==> src/rtl/instr_fetch_unit.sv <==
// Instruction fetch: PC, single-outstanding-beat memory requests and a 2-entry
// prefetch queue presenting the oldest word to the datapath via valid/ready.
module instr_fetch_unit #(
  parameter int                ADDR_W   = 32,
  parameter logic [ADDR_W-1:0] RESET_PC = '0,
  parameter int                DEPTH    = 2
) (
  input  logic              clk,
  input  logic              rst_n,
  output logic              imem_req,
  output logic [ADDR_W-1:0] imem_addr,
  input  logic [31:0]       imem_rdata,
  output logic [31:0]       instruccion,
  output logic [ADDR_W-1:0] instr_pc,
  output logic              instr_valid,
  input  logic              instr_ready,
  input  logic              redirect,
  input  logic [ADDR_W-1:0] redirect_pc,
  input  logic              halt,
  output logic              busy
);

  typedef enum logic [1:0] {RUN_WAIT, RUN, HALTED} state_t;

  state_t            state_reg, state_next;
  logic [ADDR_W-1:0] pc_reg, pc_next;
  logic              inflight_reg;
  logic [ADDR_W-1:0] inflight_pc_reg;
  logic [1:0]        count_reg;
  logic [31:0]       q_data_reg [2];
  logic [ADDR_W-1:0] q_pc_reg   [2];

  logic       issue, push, pop, can_issue;
  logic [2:0] occupancy;

  assign pop       = instr_valid & instr_ready;
  assign push      = inflight_reg & ~redirect;
  assign occupancy = {1'b0, count_reg} + {2'b00, inflight_reg};
  // Slot freed by this cycle's pop can be refilled by a request issued now.
  assign can_issue = occupancy < (3'(DEPTH) + {2'b00, pop});

  always_comb begin
    state_next = state_reg;
    issue      = 1'b0;
    case (state_reg)
      RUN_WAIT: state_next = RUN;
      RUN: begin
        if (halt) state_next = HALTED;
        else if (!redirect && can_issue) issue = 1'b1;
      end
      HALTED:  if (!halt) state_next = RUN;
      default: state_next = RUN_WAIT;
    endcase
    if (redirect && halt) state_next = HALTED;
  end

  always_comb begin
    pc_next = pc_reg;
    if (redirect)   pc_next = redirect_pc & ~ADDR_W'(3);
    else if (issue) pc_next = pc_reg + ADDR_W'(4);
  end

  always_ff @(posedge clk or negedge rst_n) begin
    if (!rst_n) begin
      state_reg       <= RUN_WAIT;
      pc_reg          <= RESET_PC;
      inflight_reg    <= 1'b0;
      inflight_pc_reg <= '0;
    end else begin
      state_reg    <= state_next;
      pc_reg       <= pc_next;
      inflight_reg <= issue;
      if (issue) inflight_pc_reg <= pc_reg;
    end
  end

  // Shift-style queue: entry 0 is always the head, so it simply holds its
  // last contents once the queue drains.
  always_ff @(posedge clk or negedge rst_n) begin
    if (!rst_n) begin
      count_reg  <= '0;
      q_data_reg <= '{default: '0};
      q_pc_reg   <= '{default: '0};
    end else if (redirect) begin
      count_reg <= '0;
    end else begin
      count_reg <= count_reg + 2'(push) - 2'(pop);
      case ({push, pop})
        2'b10: begin
          if (count_reg == 2'd0) begin
            q_data_reg[0] <= imem_rdata;
            q_pc_reg[0]   <= inflight_pc_reg;
          end else begin
            q_data_reg[1] <= imem_rdata;
            q_pc_reg[1]   <= inflight_pc_reg;
          end
        end
        2'b01: begin
          if (count_reg == 2'd2) begin
            q_data_reg[0] <= q_data_reg[1];
            q_pc_reg[0]   <= q_pc_reg[1];
          end
        end
        2'b11: begin
          if (count_reg == 2'd1) begin
            q_data_reg[0] <= imem_rdata;
            q_pc_reg[0]   <= inflight_pc_reg;
          end else begin
            q_data_reg[0] <= q_data_reg[1];
            q_pc_reg[0]   <= q_pc_reg[1];
            q_data_reg[1] <= imem_rdata;
            q_pc_reg[1]   <= inflight_pc_reg;
          end
        end
        default: ;
      endcase
    end
  end

  always @(posedge clk) begin
    if (rst_n && push && !pop && !redirect)
      a_no_overflow: assert (count_reg < 2'(DEPTH));
  end

  assign imem_req    = issue;
  assign imem_addr   = pc_reg;
  assign instr_valid = (count_reg != 2'd0);
  assign instruccion = q_data_reg[0];
  assign instr_pc    = q_pc_reg[0];
  assign busy        = (count_reg != 2'd0) | inflight_reg;

endmodule
==> config.mk <==
export PLATFORM = asap7
export DESIGN_NAME = instr_fetch_unit
export DESIGN_NICKNAME = d
export VERILOG_FILES = /design/src/rtl/instr_fetch_unit.sv
export SDC_FILE = /design/constraint.sdc
export NUM_CORES = 1
export LEC_CHECK = 0
export BUFFER_PORTS_ARGS = -buffer_cell BUFx2_ASAP7_75t_R
export CAP_MARGIN = 20
export CORE_MARGIN = 1.2
export CORE_UTILIZATION = 59
export CORNER = BC
export CTS_BUF_LIST = BUFx2_ASAP7_75t_R BUFx4_ASAP7_75t_R BUFx8_ASAP7_75t_R
export DETAILED_ROUTE_END_ITERATION = 8
export PLACE_DENSITY = 0.8
export SYNTH_ARGS = -nofsm -noshare
export SYNTH_HDL_FRONTEND = slang
export SYNTH_SLANG_ARGS = --single-unit
==> constraint.sdc <==
# times in ps, capacitances in fF
create_clock -name clk -period 280 [get_ports clk]
set_clock_uncertainty 15 [all_clocks]
set_input_delay 14 -clock clk [delete_from_list [all_inputs] [get_ports clk]]
set_output_delay 14 -clock clk [all_outputs]
set_load 1 [all_outputs]
==> impl_metrics.yaml, run 1 <==
status:
  outcome: "finished, final reports clean"
sta:
  fin_hold_ws_ps: 1.79
  worstMarginPinSlew_ps: 192
  fin_setup_tns_ps: 0
  setup_violations: 0
  slew_headroom_pct: 40.0
  hold_viol_final: 0
  rsz0062_at_grt: "no"
  fmax_mhz: 3640
  slew_violations: 0
  fin_crit_sh_pct: 98.1
  period_needed_ps: 275
floorplanning:
  die_area_sq_um: 327
  die_w_um: 18.1
  io_pins: 168
  start_util_pct: 60.5
  fp.dieH_um: 18.1
  fp-row-count: 57
  fp.coreArea_sq_um: 240
min_path:
  hold_path.class: "primary input to flop"
setup_path:
  path_class: "flop to output pin"
  ff2ff_setup_slack_ps: 6
  worstPathArrival_ps: 246
  worstPathRequired_ps: 251
  endpoint_kind: "output pin"
  path_max_fanout: 18
  crit_path_start_kind: "flop"
logic_synthesis:
  synth_area_sq_um: 145
  syn_area_per_cell_sq_um: 0.145
  ys_warn_count: 1
  synth_cell_types: 36
  seq_area_frac_synth_pct: 49.3
  synth-seq-cells: 189
  syn_inst: 1004
global_routing:
  grt_max_degree: 63
  m2_usage_pct: 28.5
  grt_usage_pct: 12.7
  overflow: 0
  grt_pass1_vias: 10794
  m4_usage_pct: 3.25
  grt_pass1_wl_mm: 5.44
  grt_use_m3_pct: 27.9
  gr-max-usage-layer: "M2"
cells_and_area:
  areaGrowthSynthToFinish_pct: 30.4
  instances_no_fill: 1690
  final_util_pct: 78.9
  nets: 1632
  layout-drive-gt1-share_pct: 41.0
  antenna_cells: 0
pwr:
  leakage_nw: 90.4
  powerDensity_nw_per_um2: 16600
  finalPower_mw: 3.15
  max-vdd-ir-drop_mv: 7.17
placed_design:
  dp_hpwl_mm: 2.10
  gp_congestion: 0.565
  dp_cells: 1360
  port_buffers: 161
clock_network:
  clock_latency_ps: 62
  cts_buffers: 17
  htree_levels: 4
  cts_tree: "done"
  clock_path_buffers: 2
  cts_root_buffer: "BUFx4"
  cts_sinks: 189
  clk_pin_slew_ps: 17
routing:
  drc_errors: 0
  avgRoutedWirePerCell_um: 2.04
  drt_iter0_drc: 337
  wl_mm: 3.46
  avgViaCountPerCell: 6.84
  drtPass1Iterations: 4
  dr_total_vias: 11557
  antenna_left: 0
flow_run:
  maxCapViolCount: 0
[layer usage]
metal  vias to the layer above  share of wire, %  wire length [um]
M4                         118                13               448
M2                        6286                31              1070
M5                           0               2.5                87
M1                        4229                 -                 -
M7                           -                 0                 0
M3                         924                54              1850
M6                           0                 0                 0
[power breakdown]
part	switching, mW	internal (mW)
registers	0.201	1.28
clock network	0.418	0.319
logic	0.417	0.505
total	1.04	2.11
[cell usage after synthesis]
cell	n	area, sq um
OR4x1	22	2.25
AND4x1	1	0.102
AOI211x1	39	6.82
AO22x2	1	0.146
INVx2	1	0.0583
AO21x2	2	0.204
AO32x1	4	0.467
BUFx3	6	0.525
NAND2x2	1	0.146
TIELOx1	1	0.0437
AND2x2	41	3.59
NOR2x1	43	3.76
AOI21x1	73	8.51
OR2x2	7	0.612
XNOR2x2	6	0.962
BUFx6f	2	0.292
OR5x1	5	0.583
XNOR2x1	2	0.350
OA21x2	29	2.96
DFFASRHQNx1	189	71.6
BUFx2	126	9.19
XOR2x2	2	0.321
AND3x1	42	3.67
OA211x2	34	3.97
INVx1	136	5.95
NOR3x1	4	0.642
BUFx4f	1	0.117
AO221x1	10	1.46
OAI21x1	6	0.700
AO22x1	6	0.787
OR3x1	18	1.57
TIEHIx1	1	0.0437
AO21x1	114	9.97
AO31x2	2	0.467
AO222x2	1	0.175
NAND2x1	26	2.27
[worst max-delay path, stage by stage (launching register included)]
cell,delay [ps]
DFFASRHQNx1,60
OA21x2,29
AO21x2,31
NAND2x2,16
INVx3,19
BUFx2,22
[per-stage QoR]
stage | area, sq um | worst slack, ps
2_1_floorplan | 154 | 53.6
3_3_place_gp | 161 | 36.2
3_5_place_dp | 162 | 37.0
4_1_cts | 188 | 0.427
5_1_grt | 189 | 0.135
6_report | 189 | 5.26
[layout by cell type, fill, tap and decap left out, drive strengths merged, types with 2 or more instances in the layout]
cell,Yosys,final
OR5,5,5
AO31,2,2
NOR2,43,43
AND2,41,41
OR4,22,22
OA211,34,34
DFFASRHQN,189,189
NOR3,4,4
AND3,42,42
NAND2,27,27
OR2,7,7
XOR2,2,2
AOI21,73,73
INV,137,143
OAI21,6,6
AOI211,39,39
OR3,18,18
AO21,116,116
TIELO,1,4
TIEHI,1,189
AO22,7,7
AO221,10,10
OA21,29,29
BUF,135,503
AO32,4,4
CKINVDC,0,7
XNOR2,8,8
[final timing paths]
path,start,to,depth (start not counted)
setup / recovery,count_reg[1]$_DFF_PN0_,imem_req,5
hold / removal,redirect_pc[19],imem_addr[19]$_DFFE_PN0P_,6
setup reg to reg,imem_addr[4]$_DFFE_PN0P_,imem_addr[31]$_DFFE_PN0P_,7
hold reg to reg,q_pc_reg[7]$_DFFE_PN0P_,q_pc_reg[7]$_DFFE_PN0P_,1
max in group asynchronous,rst_n,instruccion[30]$_DFFE_PN0P_,6
min in group asynchronous,rst_n,imem_addr[14]$_DFFE_PN0P_,6
[cells by family after synthesis]
kind of cell / Yosys count / share of synthesized area (%)
AND/OR/NAND/NOR: 210 / 13.2
AO/OA/AOI/OAI: 321 / 25.2
other: 2 / 0.0602
flip-flops: 189 / 49.3
XOR/XNOR: 10 / 1.12
buffers and inverters: 272 / 11.1
[what timing repair did]
item	in CTS	in global routing
endpoints found under the hold margin	155	13
hold buffers	280	15
setup buffers	0	3
resized for setup	0	1
setup endpoints to repair	0	1
[cell type report]
class | instances | area [sq um]
well taps | 114 | 3.32
clock inverters | 13 | 2.93
flip-flops and latches | 189 | 71.6
multi-input cells | 541 | 57.7
fillers | 1135 | 50.7
repair buffers | 484 | 36.4
inverters | 137 | 6.02
clock buffers | 19 | 3.05
tie cells | 193 | 8.44
Power figures use the tool's default switching activity.
==> inputs of run 2 (changes only) <==
- GPL_TIMING_DRIVEN: not set -> 0
==> impl_metrics.yaml, run 2 (same netlist as run 1, synthesis figures left out) <==
cells_and_area:
  final_cell_mix: "BUFx2 (583), DFFASRHQNx1 (189), TIEHIx1 (189), INVx1 (136), AO21x1 (114)"
  antenna_cells: 0
  layout-drive-gt1-share_pct: 44.7
  nets: 1742
  final_common_cell: "BUFx2"
  fillers: 1067
  areaGrowthSynthToFinish_pct: 35.1
placed_design:
  pre_cts_ws_ps: 36.5
  gp_congestion: 0.579
  dp_hpwl_mm: 2.31
  port_buffers: 161
global_routing:
  grt_max_degree: 68
  grt_usage_pct: 13.3
  grt_pass1_vias: 11236
  grt_pass1_wl_mm: 5.66
  overflow: 0
sta:
  fin_crit_sh_pct: 97.3
  slew_headroom_pct: 23.0
  rsz0062_at_grt: "no"
  fmax_mhz: 3670
  setup_violations: 0
  hold_viol_final: 2
  worstMarginPinSlew_ps: 246
  fin_hold_ws_ps: -0.799
  setup_ws_ps: 7.67
  slew_violations: 0
  fin_setup_tns_ps: 0
  period_needed_ps: 272
pwr:
  powerDensity_nw_per_um2: 16800
  leakage_nw: 96.0
  max-vdd-ir-drop_mv: 7.56
routing:
  antenna_left: 0
  drc_errors: 0
  avgRoutedWirePerCell_um: 1.98
  dr_total_vias: 11990
  wl_mm: 3.57
  drtPass1Iterations: 6
  avgViaCountPerCell: 6.66
  drt_iter0_drc: 221
setup_path:
  worst-path-buf-inv: 4
  slowest_delay_ps: 40
  worstPathRequired_ps: 251
  r2r_end: "imem_addr[31]$_DFFE_PN0P_"
  rr_startpoint: "imem_addr[2]$_DFFE_PN0P_"
  crit_family: "buffers and inverters"
  crit_path_start_kind: "flop"
  critPathLaunch: "count_reg[0]$_DFF_PN0_"
  endpoint_kind: "output pin"
  crit_slowest_cell: "DFFASRHQNx1"
  r2r_cells: 9
  path_cells: "BUFx3 > OA21x2 > AO21x2 > NAND2x2 > INVx3 > BUFx4f > BUFx2"
  path_max_fanout: 11
  path_depth: 7
  endpoint: "imem_req"
  worstPathArrival_ps: 243
  ff2ff_setup_slack_ps: 20
  path_class: "flop to output pin"
flow_run:
  maxCapViolCount: 0
floorplanning:
  fp.dieH_um: 18.1
  fp.coreArea_sq_um: 240
  die_w_um: 18.1
  fp-row-count: 57
  die_area_sq_um: 327
  io_pins: 168
  start_util_pct: 60.5
clock_network:
  cts_buffers: 17
  cts_root_buffer: "BUFx4"
  cts_tree: "done"
  htree_levels: 4
  clk_pin_slew_ps: 17
  clock_path_buffers: 2
  clock_latency_ps: 61
  cts_sinks: 189
min_path:
  hold_path.class: "primary input to asynchronous set/reset pin"
status:
  outcome: "finished, violations left"
  violations: "hold timing"
[run 2: timing repair]
item | 4_1_cts | 5_1_grt
gates cloned | 0 | 0
hold endpoints to repair | 171 | 3
setup buffers | 1 | 0
setup endpoints to repair | 1 | 1
resized for setup | 0 | 1
hold buffers | 292 | 3
[run 2: power breakdown]
part | switching, mW | internal (mW) | total, mW
clock | 0.403 | 0.327 | 0.731
sequential | 0.201 | 1.29 | 1.49
combinational | 0.455 | 0.625 | 1.08
[run 2: worst min path at each step]
stage | startpoint | to | slack (ps) | depth (start not counted)
2_1_floorplan | rst_n | count_reg[0]$_DFF_PN0_ | -18 | 0
3_3_place_gp | halt | state_reg[1]$_DFFE_PN0P_ | 14 | 2
3_5_place_dp | halt | state_reg[1]$_DFFE_PN0P_ | 14 | 2
4_1_cts | redirect_pc[15] | imem_addr[15]$_DFFE_PN0P_ | 0.009 | 6
5_1_grt | redirect_pc[11] | imem_addr[11]$_DFFE_PN0P_ | 0.5 | 6
6_report | rst_n | inflight_pc_reg[5]$_DFFE_PN0P_ | -0.8 | 6
[run 2: area by class of cell]
cell class / count / area, sq um / share of cell area (%)
flip-flops and latches: 189 / 71.6 / 36.5
multi-input cells: 541 / 57.5 / 29.3
repair buffers: 459 / 34.0 / 17.3
plain buffers: 135 / 10.1 / 5.15
tie cells: 193 / 8.44 / 4.30
inverters: 137 / 6.02 / 3.07
well taps: 114 / 3.32 / 1.69
clock buffers: 20 / 3.22 / 1.64
clock inverters: 12 / 2.08 / 1.06
[run 2: through the flow]
stage / area (sq um) / power [mW] / std cells / utilization (%) / hold WS, ps
2_1_floorplan: 154 / 2.14 / 1195 / - / -17.9
3_3_place_gp: 169 / 2.45 / 1470 / 70.3 / 13.7
3_5_place_dp: 169 / 2.46 / 1472 / 70.5 / 13.7
4_1_cts: 196 / 3.28 / 1797 / 81.6 / 0.00861
5_1_grt: 196 / 3.40 / 1800 / 81.7 / 0.517
6_report: 196 / 3.30 / 1800 / 81.7 / -0.799
[run 2: worst register-to-register path, delay by kind of cell (launching register included)]
| kind | cells | stage delay, ps |
|---|---|---|
| DFF | 1 | 57 |
| AOI/OAI and AO/OA | 2 | 30 |
| and+or+nand+nor | 3 | 82 |
| buffers and inverters | 4 | 60 |
[run 2: per-layer routing]
layer  track usage, %  up-vias  wire length, um
M7                  0        -                0
M6                  0        0                0
M3               29.3      957             1910
M2               29.3     6466             1120
M4               3.46      117              443
M5               2.56        0               96
M1                  -     4450                -
==> inputs of run 3 (changes only) <==
- CELL_PAD_IN_SITES_DETAIL_PLACEMENT: not set -> 1
- CELL_PAD_IN_SITES_GLOBAL_PLACEMENT: not set -> 2
- CORE_UTILIZATION: 59 -> 40
- PLACE_DENSITY: 0.8 -> 0.81
- clock period: 280 -> 290 ps (I/O delays scaled with it)
==> impl_metrics.yaml, run 3 (same netlist as run 1, synthesis figures left out) <==
status:
  outcome: "finished, final reports clean"
routing:
  avgRoutedWirePerCell_um: 2.15
  avgViaCountPerCell: 6.44
  antenna_left: 0
  dr_total_vias: 11833
  wl_mm: 3.96
  drt_iter0_drc: 218
  drc_errors: 0
  drtPass1Iterations: 4
global_routing:
  grt_pass1_wl_mm: 6.16
  grt_usage_pct: 10.5
  overflow: 0
  grt_max_degree: 58
  grt_pass1_vias: 11448
sta:
  fin_crit_sh_pct: 96.2
  worstMarginPinSlew_ps: 154
  slew_violations: 0
  rsz0062_at_grt: "no"
  fmax_mhz: 3580
  slew_headroom_pct: 51.9
  period_needed_ps: 279
  fin_setup_tns_ps: 0
  setup_violations: 0
  hold_viol_final: 0
cells_and_area:
  design_area_sq_um: 197
  final_cell_mix: "BUFx2 (590), DFFASRHQNx1 (189), TIEHIx1 (189), INVx1 (136), AO21x1 (114)"
  antenna_cells: 0
  areaGrowthSynthToFinish_pct: 35.5
  final_common_cell: "BUFx2"
  nets: 1752
  layout-drive-gt1-share_pct: 45.0
setup_path:
  path_cells: "BUFx3 > OA21x2 > AO21x2 > NAND2x2 > INVx2 > BUFx4f > BUFx2"
  ff2ff_setup_slack_ps: 27
  path_max_fanout: 11
  crit_path_start_kind: "flop"
  worst-path-buf-inv: 4
  worstPathArrival_ps: 250
  worstPathRequired_ps: 261
  endpoint_kind: "output pin"
  crit_family: "buffers and inverters"
  path_class: "flop to output pin"
  crit_slowest_cell: "DFFASRHQNx1"
  slowest_delay_ps: 41
clock_network:
  cts_root_buffer: "BUFx4"
  clock_path_buffers: 2
  htree_levels: 4
  clk_pin_slew_ps: 16
  cts_tree: "done"
  cts_sinks: 189
  clock_latency_ps: 62
  cts_buffers: 17
placed_design:
  postPlaceCellArea_sq_um: 170
  port_buffers: 161
  gp_congestion: 0.568
  dp_hpwl_mm: 2.66
pwr:
  p_sw_share_pct: 31.9
  combinationalPowerShare_pct: 33.1
  p_int_mw: 2.15
  seqPwrFrac_pct: 45.4
  powerDensity_nw_per_um2: 16000
  switching_power_mw: 1.01
  max-vdd-ir-drop_mv: 5.66
  leakage_nw: 96.4
  power.share.clock_pct: 21.5
floorplanning:
  die_w_um: 21.5
  start_util_pct: 40.5
  fp.coreArea_sq_um: 359
  fp.dieH_um: 21.5
  die_area_sq_um: 461
  io_pins: 168
  fp-row-count: 70
min_path:
  hold_path.class: "primary input to flop"
flow_run:
  maxCapViolCount: 0
==> run 3: path summary, 6_finish.rpt <==
| kind | start | endpoint | depth (start not counted) |
|---|---|---|---|
| worst max-delay path | count_reg[0]$_DFF_PN0_ | imem_req | 7 |
| worst min-delay path | instr_ready | count_reg[1]$_DFF_PN0_ | 6 |
| worst max register to register | imem_addr[2]$_DFFE_PN0P_ | imem_addr[31]$_DFFE_PN0P_ | 9 |
| worst min register to register | q_pc_reg[5]$_DFFE_PN0P_ | q_pc_reg[5]$_DFFE_PN0P_ | 1 |
| max in group asynchronous | rst_n | instruccion[12]$_DFFE_PN0P_ | 6 |
| min in group asynchronous | rst_n | imem_addr[6]$_DFFE_PN0P_ | 5 |
==> run 3: repair_timing <==
item	4_1_cts	5_1_grt
hold buffers	304	0
gates resized for setup	0	0
endpoints found under the hold margin	297	0
setup buffers	0	1
endpoints found under the setup margin	0	1
==> run 3: power groups by stage <==
stage	Sequential [mW]	Clock (mW)	Combinational, mW
finish	1.43	0.678	1.05
global route	1.45	0.715	1.11
CTS	1.43	0.687	1.05
detailed placement	1.46	0	0.928
global placement	1.47	0	0.914
floorplan	1.43	0	0.642
==> run 3: per-layer routing <==
| metal | vias to the layer above | GRT usage, % | wire [um] |
|---|---|---|---|
| M6 | 0 | 0 | 0 |
| M7 | - | 0 | 0 |
| M1 | 4471 | - | - |
| M4 | 92 | 2.86 | 319 |
| M3 | 567 | 23.0 | 2060 |
| M2 | 6703 | 23.5 | 1510 |
| M5 | 0 | 1.58 | 66 |
==> run 3: final cells by class <==
type / instances / area, sq um
Fill cell: 2704 / 162
Clock buffer: 18 / 3.08
Multi-Input combinational cell: 541 / 57.5
Timing Repair Buffer: 469 / 35.0
Inverter: 137 / 6.01
Clock inverter: 14 / 1.14
Buffer: 135 / 10.1
Tie cell: 193 / 8.44
Sequential cell: 189 / 71.6
Tap cell: 140 / 4.08
==> run 3: worst min-delay path: stages <==
cell,delay (ps)
BUFx2,10
BUFx2,15
BUFx2,14
OA21x2,19
OR3x1,13
AOI21x1,5
==> run 3: stage by stage <==
| stage | power (mW) | util (%) | std cells | hold WS, ps | setup slack, ps |
|---|---|---|---|---|---|
| 2_1_floorplan | 2.07 | - | 1195 | -17.4 | 63.6 |
| 3_3_place_gp | 2.38 | 47.2 | 1496 | 14.5 | 4.45 |
| 3_5_place_dp | 2.39 | 47.5 | 1499 | 14.2 | 30.3 |
| 4_1_cts | 3.17 | 54.8 | 1835 | 0.183 | 1.31 |
| 5_1_grt | 3.27 | 54.8 | 1836 | 0.837 | 0.117 |
| 6_report | 3.16 | 54.8 | 1836 | 2.26 | 11.0 |
